==> src/rtl/warning_scheduler.sv <==
// warning_scheduler
// Time-multiplexes three obstacle-warning speakers so that only one sounds at a time.
// Each raw sensor level is debounced. Active channels are then granted in round-robin
// order. Each grant lasts a fixed dwell and is followed by a silent gap.
//
// Optional feature macro: WARN_BEEP_EN. When it is defined, the granted speaker is pulsed
// 4 cycles on, 4 cycles off during the dwell. When it is undefined, the granted speaker
// is held solidly high for the whole dwell.
//
// Ports:
//   i_clk       single clock, rising edge
//   i_rst       synchronous active-high reset (overrides i_ena)
//   i_ena       clock enable; when low every register holds
//   i_sensor    raw LIDAR proximity levels, bit i = obstacle close in direction i
//   o_speaker   registered one-hot speaker enable, zero when silent
//   o_grant_id  channel currently or last granted, 3 when idle
//   o_active    registered debounced sensor levels
//   o_busy      high whenever the scheduler is not idle
module warning_scheduler #(
  parameter int unsigned DEB   = 4,
  parameter int unsigned DWELL = 16,
  parameter int unsigned GAP   = 2
) (
  input  logic       i_clk,
  input  logic       i_rst,
  input  logic       i_ena,
  input  logic [2:0] i_sensor,
  output logic [2:0] o_speaker,
  output logic [1:0] o_grant_id,
  output logic [2:0] o_active,
  output logic       o_busy
);

  localparam logic [1:0] StIdle  = 2'd0;
  localparam logic [1:0] StDwell = 2'd1;
  localparam logic [1:0] StGap   = 2'd2;

  localparam logic [3:0] DebMax    = 4'(DEB);
  localparam logic [7:0] DwellLoad = 8'(DWELL - 1);
  localparam logic [3:0] GapLoad   = 4'(GAP - 1);

  logic [1:0]      r_state,   w_state;
  logic [2:0][3:0] r_cnt,     w_cnt;
  logic [2:0]      r_active,  w_active;
  logic [1:0]      r_last,    w_last;
  logic [1:0]      r_grant,   w_grant;
  logic [2:0]      r_speaker, w_speaker;
  logic [7:0]      r_dwell,   w_dwell;
  logic [3:0]      r_gap,     w_gap;

  // Debounce: a low sample clears the count and drops active on the same edge.
  always_comb begin
    w_cnt    = r_cnt;
    w_active = r_active;
    for (int i = 0; i < 3; i++) begin
      if (!i_sensor[i]) begin
        w_cnt[i] = 4'd0;
      end else if (r_cnt[i] == DebMax) begin
        w_cnt[i] = DebMax;
      end else begin
        w_cnt[i] = r_cnt[i] + 4'd1;
      end
      w_active[i] = (w_cnt[i] == DebMax);
    end
  end

  // Round-robin pick: rotate active so bit 0 is channel last+1, find the first set bit,
  // then map the offset back to a channel index modulo 3.
  logic [2:0] w_rot;
  logic [1:0] w_off;
  logic [2:0] w_sum;
  logic [1:0] w_sel;

  always_comb begin
    case (r_last)
      2'd0:    w_rot = {r_active[0], r_active[2], r_active[1]};
      2'd1:    w_rot = {r_active[1], r_active[0], r_active[2]};
      default: w_rot = r_active;
    endcase
    if (w_rot[0]) begin
      w_off = 2'd1;
    end else if (w_rot[1]) begin
      w_off = 2'd2;
    end else begin
      w_off = 2'd3;
    end
    w_sum = {1'b0, r_last} + {1'b0, w_off};
    w_sel = (w_sum >= 3'd3) ? 2'(w_sum - 3'd3) : w_sum[1:0];
  end

  // A new grant starts from idle, or from the last gap cycle, whenever anything is active.
  logic w_start;
  assign w_start = (r_active != 3'b000) &&
                   ((r_state == StIdle) || ((r_state == StGap) && (r_gap == 4'd0)));

`ifdef WARN_BEEP_EN
  logic [7:0] w_elapsed;
`endif

  always_comb begin
    w_state   = r_state;
    w_last    = r_last;
    w_grant   = r_grant;
    w_speaker = r_speaker;
    w_dwell   = r_dwell;
    w_gap     = r_gap;
`ifdef WARN_BEEP_EN
    w_elapsed = 8'd0;
`endif
    case (r_state)
      StIdle: ;
      StDwell: begin
        // Only the granted channel's own active bit can cut the dwell short.
        if ((r_dwell == 8'd0) || !r_active[r_grant]) begin
          w_state   = StGap;
          w_speaker = 3'b000;
          w_gap     = GapLoad;
        end else begin
          w_dwell = r_dwell - 8'd1;
`ifdef WARN_BEEP_EN
          // Elapsed dwell count as of the coming edge; bit 2 gives the 4-on/4-off beat.
          w_elapsed = DwellLoad - w_dwell;
          w_speaker = w_elapsed[2] ? 3'b000 : 3'(3'b001 << r_grant);
`endif
        end
      end
      StGap: begin
        if (r_gap != 4'd0) begin
          w_gap = r_gap - 4'd1;
        end else if (r_active == 3'b000) begin
          w_state = StIdle;
          w_grant = 2'd3;
        end
      end
      default: begin
        w_state   = StIdle;
        w_speaker = 3'b000;
        w_grant   = 2'd3;
      end
    endcase
    if (w_start) begin
      w_state   = StDwell;
      w_last    = w_sel;
      w_grant   = w_sel;
      w_speaker = 3'(3'b001 << w_sel);
      w_dwell   = DwellLoad;
    end
  end

  always_ff @(posedge i_clk) begin
    if (i_rst) begin
      r_state   <= StIdle;
      r_cnt     <= '0;
      r_active  <= 3'b000;
      r_last    <= 2'd2;
      r_grant   <= 2'd3;
      r_speaker <= 3'b000;
      r_dwell   <= 8'd0;
      r_gap     <= 4'd0;
    end else if (i_ena) begin
      r_state   <= w_state;
      r_cnt     <= w_cnt;
      r_active  <= w_active;
      r_last    <= w_last;
      r_grant   <= w_grant;
      r_speaker <= w_speaker;
      r_dwell   <= w_dwell;
      r_gap     <= w_gap;
    end
  end

  assign o_speaker  = r_speaker;
  assign o_grant_id = r_grant;
  assign o_active   = r_active;
  assign o_busy     = (r_state != StIdle);

endmodule

==> config.mk <==
export PLATFORM = ihp-sg13g2
export DESIGN_NAME = warning_scheduler
export DESIGN_NICKNAME = d
export VERILOG_FILES = /design/src/rtl/warning_scheduler.sv
export SDC_FILE = /design/constraint.sdc
export NUM_CORES = 1
export LEC_CHECK = 0
export ABC_AREA = 1
export BUFFER_PORTS_ARGS = -buffer_cell sg13g2_buf_2
export CAP_MARGIN = 5
export CORE_MARGIN = 35
export CORE_UTILIZATION = 50
export CTS_CLUSTER_SIZE = 6
export DETAILED_ROUTE_END_ITERATION = 7
export GPL_TIMING_DRIVEN = 0
export PLACE_DENSITY_LB_ADDON = 0.3
export SYNTH_ARGS = -nofsm -noshare
export SYNTH_HDL_FRONTEND = slang
export SYNTH_SLANG_ARGS = --single-unit
==> constraint.sdc <==
create_clock -name i_clk -period 2.8 [get_ports i_clk]
set_input_delay 0.14 -clock i_clk [delete_from_list [all_inputs] [get_ports i_clk]]
set_output_delay 0.14 -clock i_clk [all_outputs]
set_load 0.05 [all_outputs]
Word-level counts from Yosys, hierarchy flattened
Cells that the tools add are included.
{"block": "totals", "regBits": 36, "latchBits": 0, "ram_bits": 0, "mem_bits_ro": 0, "input_bits": 6, "output_inout_bits": 9, "elab_cells": 91, "memories": 0}
{"block": "op_classes", "add_sub_neg": 7, "multipliers": 0, "div": 0, "n_lt_le_gt_ge": 2, "eq_ne": 18, "n_shift": 1, "muxes": 30, "n_bitwise": 0, "n_reduce_logical": 23}
{"cell": "4-bit two-way mux", "n": 8}
{"cell": "4-bit by 3-bit == test with 1-bit output (second input constant)", "n": 6}
{"cell": "8-bit two-way mux", "n": 3}
{"cell": "2-bit two-way mux", "n": 9}
{"cell": "4-bit by 1-bit adder with 4-bit output (second input constant)", "n": 3}
{"cell": "8-bit zero test", "n": 1}
{"cell": "2-bit case mux with 2 select lines", "n": 2}
{"cell": "4-bit case mux with 2 select lines", "n": 1}
{"cell": "4-bit AND reduction", "n": 2}
{"cell": "8-bit by 1-bit subtractor with 8-bit output (second input constant)", "n": 1}
{"cell": "3-bit two-way mux", "n": 2}
{"cell": "2-bit by 1-bit inequality test with 1-bit output (second input constant)", "n": 3}
{"cell": "2-bit inequality test (second input constant)", "n": 3}
{"cell": "3-bit inequality test (second input constant)", "n": 2}
{"cell": "2-bit case mux with 3 select lines", "n": 1}
{"cell": "3-bit case mux with 2 select lines", "n": 1}
{"cell": "3-bit AND reduction", "n": 2}
{"cell": "2-bit nonzero test", "n": 3}
{"cell": "5-bit AND reduction", "n": 1}
{"cell": "2-bit by 1-bit == test with 1-bit output (second input constant)", "n": 2}
{"cell": "2-bit zero test", "n": 2}
{"cell": "4-bit zero test", "n": 1}
{"cell": "4-bit nonzero test", "n": 1}
{"cell": "2-bit OR reduction", "n": 2}
{"cell": "other kinds (16)", "n": 19}

Longest topological paths before layout
Gate-level depths: netlist of run 1.
{"block": "logic_depth", "word_depth": 9, "mapped_depth": 13, "mapped_depth_nobuf": 12}

Least setup slack after synthesis of run 1
Ideal clock, no wire load.
{"block": "synth_path", "path_kind": "reg2reg", "from": "reg r_active[1], in the netlist o_active[1]", "to": "reg r_dwell[1]", "setup_time_ns": 0.121, "arrival_ns": 1.133, "setup_slack_ns": 1.545, "path_stages_with_launch": 11, "n_path_buf": 0, "synth_period_minus_slack_ns": 1.255, "path_cell_list": "dfrbpq_1 -> inv_1 -> a21oi_1 -> o21ai_1 -> a21oi_1 -> nand2_2 -> nor2_2 -> nand2_1 -> nand2_1 -> nor2_1 -> nor2_1"}
{"block": "synth_via", "elab_chain_cells": 6, "word_cells_on_any_way": 10, "classes_between": "eq/ne: 1; mux: 3; reduce/logical: 6"}
{"item": "start, declared", "line_no": "44", "text": "logic [2:0] r_active, w_active;"}
{"item": "start signal, assigned", "line_no": "163", "text": "r_active <= w_active;"}
{"item": "1-bit binary-select mux with 2-bit select", "line_no": "114", "text": "if ((r_dwell == 8'd0) || !r_active[r_grant]) begin"}
{"item": "1-bit two-way mux (implied by the code)", "line_no": "114"}
{"item": "1-bit zero test", "line_no": "114"}
{"item": "1-bit logical OR", "line_no": "114"}
{"item": "2-bit inequality test (no line)"}
{"item": "3-bit AND reduction (no line)"}
{"item": "end signal, assigned", "line_no": "167", "text": "r_dwell <= w_dwell;"}
{"item": "end, declared", "line_no": "48", "text": "logic [7:0] r_dwell, w_dwell;"}
Several ways; a longest one is shown, not always the timed one. The select of a mux whose other input is x is not followed.
A chain may end at the register's enable or synchronous reset.

Worst setup path in the final report of run 1
{"block": "layout_path", "from": "reg r_dwell[0]", "to": "reg r_dwell[3]"}
{"block": "layout_via", "elab_chain_cells": 4, "word_cells_on_any_way": 8, "classes_between": "add/sub: 1; eq/ne: 1; mux: 3; reduce/logical: 3"}
{"item": "8-bit by 1-bit subtractor with 8-bit output or 8-bit zero test (tied branches)", "line_no": "119, 114"}
{"item": "8-bit two-way mux or 1-bit logical OR (tied branches)", "line_no": "114"}
{"item": "8-bit two-way mux or 2-bit inequality test (tied branches)"}
{"item": "8-bit two-way mux or 3-bit AND reduction (tied branches)"}
Several ways; a longest one is shown, not always the timed one. The select of a mux whose other input is x is not followed.

==> results.ini, run 1 <==
[logic_synthesis]
yosys_warnings = 1
yosysSeqAreaShare = 0.462
ys_seq_elements = 36
synthTopCellsByArea = dfrbpq_1, nand2_1, a21oi_1
synth_common_cells = nand2_1, a21oi_1, dfrbpq_1
syn-cell-area_um2 = 3820
synthFlopType = dfrbpq_1
synth_top_area_share = 0.462
yosysMostFrequentCell = nand2_1
synth_cell_types = 26
syn_avg_cell_area_um2 = 13.6
yosysTopAreaCell = dfrbpq_1
syn_inst = 281

[placement]
placed_area_um2 = 4230
hpwl_um = 5030
gp_congestion = 0.479
io_buffers = 13

[power_and_ir_drop]
leakage_nw = 194
p_total_w = 0.00104
p_comb_frac = 0.075
p_seq_frac = 0.687
p_int_w = 0.000852
power_switching_w = 0.000188
netSwitchingFraction = 0.181
peakVddDrop_v = 0.00363
clockPowerShare = 0.239
powerDensity_nw_per_um2 = 237

[floorplanning]
core_area_um2 = 7260
die_h_um = 157
floorplan.tapcells = 0
initial_core_util = 0.526
rows = 22
pin_count = 15
die_area_um2 = 24800
fp.dieW_um = 157

[final_layout]
fillers = 410
area_growth_pct = 14.9
drive_above_1_share = 0.129
design_area_um2 = 4390
diodes = 0
finalNetCount = 352

[grt]
grt_pass1_vias = 1923
grt_antenna_before_repair = 0
grt_pass1_wl_um = 11100
grt_max_degree = 9
grt.overflow.total = 0
track_usage = 0.0390

[route]
wl_per_cell_um = 19.3
route.detailed.drc = 0
wl_um = 6710
vias = 1948
detail-route-antenna-nets = 0
drt_iter0_markers = 128
vias_per_cell = 5.60
first_pass_iters = 4

[clocking]
cts_inserted_buffers = 9
ctsHoldBuffers = 0
cts_setup_buffers = 0
clkTransAtPathRegs_ps = 40
cts_tree = done
post_cts_resized = 0
cts_root_buf = buf_4
htreeDepth = 3
cts.sinks = 36
cts_buffer_depth = 2
clk_latency_ps = 220

[timing]
period_needed_ps = 1370
fin_tns_setup_ps = 0
clock.fmax_mhz = 731
slew_violations = 0
post-route-period-util = 0.489
rsz0062_at_grt = false
finClkSkew_ps = 8.89
worst_pin_slew_ps = 211
relSlewSlack = 0.916
drv_fanout = 0
finalSetupViolCount = 0
finalHoldViolCount = 0

[run]
maxCapViolCount = 0

[setup_path]
required_ps = 2890
cp-end-kind = flip-flop
cp.arrival_ps = 1460
critical_path_class = flip-flop to flip-flop
start_kind = flip-flop
cp_max_fo = 8

[status]
status = completed

[min_path]
hp-class = input pin to flip-flop

## registers in the layout, indices dropped and copies added (netlist names)
signal,cells
r_state,2
r_dwell,8
o_grant_id,2
r_last,2
r_cnt,12
o_speaker,3
o_active,3
r_gap,4
## power groups by stage
stage	Sequential [W]	Combinational [W]	Clock, W
2_1_floorplan	0.000725	0.0000520	0
3_3_place_gp	0.000723	0.0000729	0
3_5_place_dp	0.000723	0.0000762	0
4_1_cts	0.000714	0.0000769	0.000258
5_1_grt	0.000715	0.0000874	0.000277
6_report	0.000715	0.0000775	0.000248
## placed cells by master, fill, tap and decap left out, drive strengths merged, types with 9 or more instances in the layout
master,synthesis,layout
a21oi,41,41
buf,7,35
dfrbpq,36,36
inv,35,39
nand2,65,65
nand3,11,11
nor2,27,27
nor3,9,9
o21ai,25,25
tiehi,1,36
## final timing paths
path                                              start                 endpoint  slack [ps]  cells past startpoint
worst min register to register  r_dwell[5]$_SDFFE_PP0P_  r_dwell[5]$_SDFFE_PP0P_         300                      2
worst min-delay path                        i_sensor[0]    r_cnt[3]$_SDFFE_PP0P_         120                      3
worst max-delay path            r_dwell[0]$_SDFFE_PP0P_  r_dwell[3]$_SDFFE_PP0P_        1430                     11
worst max register to register  r_dwell[0]$_SDFFE_PP0P_  r_dwell[3]$_SDFFE_PP0P_        1430                     11
## worst max-delay path, stage by stage (launching register included)
cell and delay, ps:
dfrbpq_1 210, nor3_2 170, nand2_2 80, nor2_2 90, nand2_2 70, nor2_2 90, nand2_2 80, nand2_2 60
nor2_2 90, nor2_2 150, nand2_1 70, a21oi_1 80
## stage by stage
stage	util	worst slack (ps)	hold slack [ps]	cells
6_report	0.604	1430	119	348
5_1_grt	0.604	1290	111	348
4_1_cts	0.604	1400	103	348
3_5_place_dp	0.583	1430	294	335
3_3_place_gp	0.577	1470	292	329
2_1_floorplan	-	1550	247	316
## cell families after synthesis
family,synth area share
AO/OA/AOI/OAI,0.163
other,0.00190
XOR/XNOR,0.0114
AND/OR/NAND/NOR,0.293
flip-flops,0.462
buffers and inverters,0.0684
## metal layers
layer,GRT usage,share of wire,vias to the layer above,wire [um]
Metal3,0.0588,0.42,47,2800
Metal4,0.000182,0.054,2,362
Metal2,0.102,0.53,856,3530
Metal5,0,0.0025,-,17
Metal1,-,-,1043,-
## final cells by class
cell class | count | area, um^2 | share of cell area
Multi-Input combinational cell | 202 | 1790 | 0.407
Buffer | 7 | 65.3 | 0.0149
Sequential cell | 36 | 1760 | 0.402
Tie cell | 36 | 261 | 0.0596
Inverter | 35 | 196 | 0.0447
Timing Repair Buffer | 19 | 161 | 0.0368
Clock inverter | 4 | 21.8 | 0.00496
Clock buffer | 9 | 131 | 0.0298
Note: power is estimated with default switching activity, not from simulation.
==> run 2: changes to the inputs <==
==> constraint.sdc (replaced) <==
create_clock -name i_clk -period 1.3 [get_ports i_clk]
set_input_delay 0.065 -clock i_clk [delete_from_list [all_inputs] [get_ports i_clk]]
set_output_delay 0.065 -clock i_clk [all_outputs]
set_load 0.05 [all_outputs]
==> run 2 against run 1 <==
Against the previous run: the flow now finishes with violations (negative setup slack); via count up 6.4%; routed wire length up 8.5%; sequential share of layout area down 3.0 points; clock skew up 1.3 ps; sequential cell count unchanged; setup slack worse by 1400 ps; combinational power up 150%.
==> results.ini, run 2 (synthesized netlist as in run 1, its figures left out) <==
[timing]
clock.fmax_mhz = 764  ; was 731 MHz
period_needed_ps = 1310  ; was 1370 ps
worst_pin_slew_ps = 216  ; was 211 ps
finClkSkew_ps = 10.2  ; was 8.89 ps
rsz0062_at_grt = true  ; was false
relSlewSlack = 0.914  ; was 0.916
setup_slack_ps = -8.52  ; was 1430 ps
slew_violations = 0  ; unchanged
post-route-period-util = 1.01  ; was 0.489
fin_tns_setup_ps = -8.52  ; was 0 ps
finalSetupViolCount = 1  ; was 0
finalHoldViolCount = 0  ; unchanged
drv_fanout = 0  ; unchanged

[final_layout]
top_regs = r_cnt (12), r_dwell (8), r_gap (4)  ; unchanged
layout_commonest_cell = nand2_1  ; unchanged
fillers = 381  ; was 410
drive_above_1_share = 0.204  ; was 0.129
finalNetCount = 381  ; was 352
largest_register_ffs = 12  ; unchanged
area_growth_pct = 24.4  ; was 14.9%
layout_common_cells = nand2_1, inv_1, buf_1, tiehi, dfrbpq_1  ; was nand2_1, a21oi_1, inv_1, dfrbpq_1, tiehi
design_area_um2 = 4750  ; was 4390 um^2
regMostFlops = r_cnt  ; unchanged
diodes = 0  ; unchanged

[clocking]
cts_root_buf = buf_4  ; unchanged
htreeDepth = 3  ; unchanged
cts.sinks = 36  ; unchanged
cts_tree = done  ; unchanged
cts_inserted_buffers = 9  ; unchanged
cts_buffer_depth = 2  ; unchanged
ctsHoldBuffers = 0  ; unchanged
clkTransAtPathRegs_ps = 40  ; about the same
clk_latency_ps = 230  ; was 220 ps

[route]
drt_iter0_markers = 139  ; was 128
vias = 2072  ; was 1948
vias_per_cell = 5.50  ; was 5.60
first_pass_iters = 4  ; unchanged
detail-route-antenna-nets = 0  ; unchanged
wl_per_cell_um = 19.3  ; about the same
wl_um = 7280  ; was 6710 um
route.detailed.drc = 0  ; unchanged

[power_and_ir_drop]
netSwitchingFraction = 0.185  ; was 0.181
p_seq_frac = 0.678  ; was 0.687
power_switching_w = 0.000420  ; was 0.000188 W
clockPowerShare = 0.237  ; was 0.239
powerDensity_nw_per_um2 = 478  ; was 237 nW/um^2
p_int_w = 0.00185  ; was 0.000852 W
peakVddDrop_v = 0.00836  ; was 0.00363 V
leakage_nw = 178  ; was 194 nW
p_comb_frac = 0.085  ; was 0.075

[placement]
placed_area_um2 = 4230  ; unchanged
gp_congestion = 0.479  ; unchanged
io_buffers = 13  ; unchanged
hpwl_um = 5030  ; unchanged

[setup_path]
start_kind = flip-flop  ; unchanged
reg2reg_slack_ps = -9  ; was 1430 ps
timing.rr.end = r_dwell[3]$_SDFFE_PP0P_  ; unchanged
rr_startpoint = r_dwell[1]$_SDFFE_PP0P_  ; was r_dwell[0]$_SDFFE_PP0P_
cp.arrival_ps = 1410  ; was 1460 ps
cp-end-kind = flip-flop  ; unchanged
cp-startpoint = r_dwell[1]$_SDFFE_PP0P_  ; was r_dwell[0]$_SDFFE_PP0P_
required_ps = 1400  ; was 2890 ps
r2r_cells = 13  ; was 11
setup.worst_path.end = r_dwell[3]$_SDFFE_PP0P_  ; unchanged
critical_path_class = flip-flop to flip-flop  ; unchanged
cp_max_fo = 4  ; was 8

[grt]
grt_max_degree = 9  ; unchanged
grtUsagemetal3 = 0.0597  ; was 0.0588
use_metal2 = 0.105  ; was 0.102
track_usage = 0.0400  ; was 0.0390
grt_pass1_vias = 1984  ; was 1923
grt.overflow.total = 0  ; unchanged
grt_pass1_wl_um = 11400  ; was 11100 um
use_metal4 = 0.000727  ; was 0.000182
grt_antenna_before_repair = 0  ; unchanged
grt.busiest_layer = Metal2  ; unchanged

[floorplanning]
die_area_um2 = 24800  ; unchanged
fp.dieW_um = 157  ; unchanged
die_h_um = 157  ; unchanged
pin_count = 15  ; unchanged
rows = 22  ; unchanged
initial_core_util = 0.526  ; unchanged
floorplan.tapcells = 0  ; unchanged
core_area_um2 = 7260  ; unchanged

[status]
status = finished with violations  ; was completed
violations = negative setup slack

[run]
maxCapViolCount = 0  ; unchanged

[min_path]
hp-class = input pin to flip-flop  ; unchanged

==> run 2: cell count changes in the layout (fill, tap and decap cells not counted), sizes merged <==
cell	previous run	this run
buf	35	64
==> run 2: timing repair <==
action / CTS / global route
endpoints found under the setup margin: 13 / 21
hold endpoints to repair: 0 / 0
resized for setup: 1 / 30
setup buffers: 20 / 10
pin swaps: 6 / 12
==> run 2: power groups by stage <==
stage | Clock, W | Combinational (W) | Sequential [W]
2_1_floorplan | 0 | 0.000112 | 0.00156
3_3_place_gp | 0 | 0.000157 | 0.00156
3_5_place_dp | 0 | 0.000164 | 0.00156
4_1_cts | 0.000555 | 0.000177 | 0.00154
5_1_grt | 0.000593 | 0.000216 | 0.00154
6_report | 0.000537 | 0.000193 | 0.00154
==> run 2: metrics by stage <==
| stage | instances | util | worst slack, ps | total power [W] | hold slack (ps) |
|---|---|---|---|---|---|
| floorplan | 316 | - | 45.3 | 0.00167 | 172 |
| global route | 377 | 0.654 | -111 | 0.00235 | 36.9 |
| global placement | 329 | 0.577 | -31.0 | 0.00171 | 271 |
| finish | 377 | 0.654 | -8.52 | 0.00227 | 41.2 |
| CTS | 368 | 0.624 | 7.58 | 0.00227 | 27.9 |
| detailed placement | 335 | 0.583 | -71.1 | 0.00172 | 267 |
==> run 2: cell type report <==
| type | count | area, um^2 | area share |
|---|---|---|---|
| plain buffers | 7 | 65.3 | 0.0138 |
| clock inverters | 4 | 21.8 | 0.00458 |
| tie cells | 36 | 261 | 0.0550 |
| multi-input cells | 202 | 1900 | 0.400 |
| flip-flops and latches | 36 | 1770 | 0.372 |
| repair buffers | 48 | 408 | 0.0859 |
| inverters | 35 | 196 | 0.0413 |
| clock buffers | 9 | 131 | 0.0275 |
==> run 2: worst min-delay path by stage <==
stage,from,to,slack (ps),cells after the start
after floorplan,i_rst,o_grant_id[0]$_SDFFE_PP1P_,170,2
after global placement,i_sensor[0],r_cnt[3]$_SDFFE_PP0P_,270,3
after detailed placement,i_sensor[0],r_cnt[3]$_SDFFE_PP0P_,270,3
after CTS,i_sensor[0],r_cnt[3]$_SDFFE_PP0P_,30,3
after global routing,i_sensor[2],r_cnt[8]$_SDFFE_PP0P_,40,3
final,i_sensor[0],r_cnt[3]$_SDFFE_PP0P_,40,3
==> run 2: per-layer routing <==
metal,routed length [um],vias up
Metal1,-,1099
Metal2,3910,913
Metal3,2900,60
Metal4,468,0
Metal5,0,-
==> run 2: worst max-delay path: stages (launching register included) <==
cell,delay [ps]
dfrbpq_2,200
nor3_2,140
buf_1,100
buf_1,60
buf_1,60
buf_1,60
buf_1,60
buf_1,60
buf_1,60
buf_1,80
xnor2_1,100
nand2_1,70
o21ai_1,50
a21oi_1,80
==> run 3: changes to the inputs <==
--- a/config.mk
+++ b/config.mk
@@ -14,6 +14,7 @@
 export DETAILED_ROUTE_END_ITERATION = 7
 export GPL_TIMING_DRIVEN = 0
 export PLACE_DENSITY_LB_ADDON = 0.3
+export REMOVE_ABC_BUFFERS = 1
 export SYNTH_ARGS = -nofsm -noshare
 export SYNTH_HDL_FRONTEND = slang
 export SYNTH_SLANG_ARGS = --single-unit
==> run 3 against run 2 <==
Against the previous run: the flow still finishes with violations (negative setup slack); largest power group unchanged; routed wire length is 3.2% lower; clock skew down 4.3 ps; design area decreased by 2.6%; global-route usage shrank 0.32 points; sequential power hardly changed; count of clock-buffer cells in the layout unchanged; sequential share of layout area rose by 1.1 points; sequential cell count unchanged; hold slack better by 6.5 ps; utilization decreased by 1.7 points; non-clock buffer count decreased by 2.
==> results.ini, run 3 (synthesized netlist as in run 1, its figures left out) <==
[status]
status = finished with violations  ; unchanged
violations = negative setup slack  ; unchanged

[final_layout]
drive_above_1_share = 0.163  ; was 0.204
fillers = 374  ; was 381
regMostFlops = r_cnt  ; unchanged
area_growth_pct = 21.1  ; was 24.4%
layout_commonest_cell = nand2_1  ; unchanged
finalNetCount = 379  ; was 381
largest_register_ffs = 12  ; unchanged
top_regs = r_cnt (12), r_dwell (8), r_gap (4)  ; unchanged
diodes = 0  ; unchanged
layout_common_cells = nand2_1, buf_1, inv_1, tiehi, a21oi_1  ; was nand2_1, inv_1, buf_1, tiehi, dfrbpq_1

[setup_path]
cp_max_fo = 7  ; was 4
r2r_cells = 10  ; was 13
cp.arrival_ps = 1390  ; was 1410 ps
critical_path_class = flip-flop to flip-flop  ; unchanged
worstPathCellList = nor3_2 -> nand2_2 -> nor2_2 -> nand2_2 -> nor2_2 -> nand2_2 -> a21oi_2 -> buf_1 -> nand3b_1 -> a21oi_1  ; was nor3_2 -> buf_1 -> buf_1 -> buf_1 -> buf_1 -> buf_1 -> buf_1 -> buf_1 -> buf_1 -> xnor2_1 -> nand2_1 -> o21ai_1 -> a21oi_1
required_ps = 1390  ; was 1400 ps
critPathTopFamily = simple AND/OR/NAND/NOR gates  ; was buffers and inverters
crit_buf_inv = 1  ; was 8
timing.rr.end = r_gap[2]$_SDFFE_PP0P_  ; was r_dwell[3]$_SDFFE_PP0P_
start_kind = flip-flop  ; unchanged
critical-path-max-stage-delay_ps = 200  ; about the same
cp-startpoint = r_dwell[0]$_SDFFE_PP0P_  ; was r_dwell[1]$_SDFFE_PP0P_
reg2reg_slack_ps = -2  ; was -9 ps
cp.depth = 10  ; was 13
crit_top_cell = nand2_2  ; was buf_1
cp-end-kind = flip-flop  ; unchanged
slowest_stage = dfrbpq_2  ; unchanged
rr_startpoint = r_dwell[0]$_SDFFE_PP0P_  ; was r_dwell[1]$_SDFFE_PP0P_

[timing]
post-route-period-util = 1.00  ; was 1.01
setup_slack_ps = -2.12  ; was -8.52 ps
worst_pin_slew_ps = 200  ; was 216 ps
clock.fmax_mhz = 768  ; was 764 MHz
drv_fanout = 0  ; unchanged
finClkSkew_ps = 5.87  ; was 10.2 ps
finalHoldViolCount = 0  ; unchanged
period_needed_ps = 1300  ; was 1310 ps
hold_ws_ps = 47.7  ; was 41.2 ps
relSlewSlack = 0.920  ; was 0.914
finalSetupViolCount = 1  ; unchanged
rsz0062_at_grt = true  ; unchanged
slew_violations = 0  ; unchanged

[placement]
io_buffers = 14  ; was 13
hpwl_um = 5160  ; was 5030 um
gp_congestion = 0.479  ; about the same

[power_and_ir_drop]
leakage_nw = 185  ; was 178 nW
p_comb_frac = 0.082  ; was 0.085
power_switching_w = 0.000408  ; was 0.000420 W
p_int_w = 0.00185  ; about the same
p_total_w = 0.00226  ; was 0.00227 W
p_seq_frac = 0.683  ; was 0.678
peakVddDrop_v = 0.00331  ; was 0.00836 V
clockPowerShare = 0.234  ; was 0.237
powerDensity_nw_per_um2 = 488  ; was 478 nW/um^2
netSwitchingFraction = 0.181  ; was 0.185

[clocking]
clk_latency_ps = 220  ; was 230 ps
clkTransAtPathRegs_ps = 40  ; about the same
cts_root_buf = buf_4  ; unchanged
cts_buffer_depth = 2  ; unchanged
cts_tree = done  ; unchanged
cts.sinks = 36  ; unchanged
htreeDepth = 3  ; unchanged
cts_inserted_buffers = 9  ; unchanged

[route]
drt_iter0_markers = 128  ; was 139
detail-route-antenna-nets = 0  ; unchanged
vias_per_cell = 5.50  ; about the same
wl_per_cell_um = 18.8  ; was 19.3 um
first_pass_iters = 4  ; unchanged
vias = 2061  ; was 2072
wl_um = 7050  ; was 7280 um
route.detailed.drc = 0  ; unchanged

[grt]
grt.busiest_layer = Metal2  ; unchanged
grtUsagemetal3 = 0.0584  ; was 0.0597
grt_pass1_wl_um = 10400  ; was 11400 um
grt_max_degree = 9  ; unchanged
grt_antenna_before_repair = 0  ; unchanged
grt_pass1_vias = 1870  ; was 1984
use_metal4 = 0  ; was 0.000727
use_metal2 = 0.0925  ; was 0.105
track_usage = 0.0368  ; was 0.0400
grt.overflow.total = 0  ; unchanged

[floorplanning]
die_area_um2 = 24800  ; unchanged
pin_count = 15  ; unchanged
core_area_um2 = 7260  ; unchanged
floorplan.tapcells = 0  ; unchanged
fp.dieW_um = 157  ; unchanged
rows = 22  ; unchanged
die_h_um = 157  ; unchanged
initial_core_util = 0.526  ; unchanged

[min_path]
hp-start = i_sensor[0]  ; unchanged
whs_path_depth = 3  ; unchanged
hp-class = input pin to flip-flop  ; unchanged
hold_end = r_cnt[3]$_SDFFE_PP0P_  ; unchanged

[run]
maxCapViolCount = 0  ; unchanged

## run 3: timing repair
action                                  CTS  global route
cloned                                    0             0
pin swaps                                 3            11
setup buffers                             5            23
endpoints found under the setup margin    9            18
hold buffers                              0             0
resized for setup                         2            13
## run 3: worst max-delay path by stage
| stage | to | slack, ps |
|---|---|---|
| after CTS | r_dwell[3]$_SDFFE_PP0P_ | -5 |
| after global placement | r_dwell[3]$_SDFFE_PP0P_ | -7 |
| after global routing | r_gap[2]$_SDFFE_PP0P_ | -110 |
| final | r_gap[2]$_SDFFE_PP0P_ | -2 |
| after detailed placement | r_dwell[3]$_SDFFE_PP0P_ | -30 |
| after floorplan | r_dwell[1]$_SDFFE_PP0P_ | 50 |
## run 3: routing by layer
layer   vias to the layer above  wire, um
Metal5                        -         0
Metal4                        0       365
Metal3                       55      2900
Metal2                      907      3780
Metal1                     1099         -
## run 3: worst reg2reg max path: cells and delay by family, from the launching register on
kind / cells / stage delay, ps
AND/OR/NAND/NOR: 7 / 620
buffers and inverters: 1 / 120
AO/OA/AOI/OAI: 2 / 250
flip-flops: 1 / 200
## run 3: layout make-up
type	instances	area, um^2	share of cell area
Clock inverter	4	21.8	0.00471
Clock buffer	9	131	0.0282
Timing Repair Buffer	53	414	0.0894
Multi-Input combinational cell	202	1830	0.396
Tie cell	36	261	0.0565
Sequential cell	36	1770	0.383
Inverter	35	196	0.0424
## run 3: power groups by stage
stage / clock (W) / sequential (W) / combinational, W
after floorplan: 0 / 0.00156 / 0.0000988
after global placement: 0 / 0.00156 / 0.000149
after detailed placement: 0 / 0.00156 / 0.000161
after CTS: 0.000547 / 0.00154 / 0.000164
after global routing: 0.000589 / 0.00154 / 0.000208
final: 0.000529 / 0.00154 / 0.000186
## run 3: stage by stage
step           cells  cell area [um^2]  TNS, ps  utilization  worst slack [ps]
3_5_place_dp     334              4210     -153        0.580             -30.9
3_3_place_gp     323              4140    -7.15        0.569             -7.03
5_1_grt          375              4630     -992        0.637              -105
2_1_floorplan    309              4010        0            -              45.8
4_1_cts          352              4410    -5.34        0.607             -5.34
6_report         375              4630    -2.12        0.637             -2.12
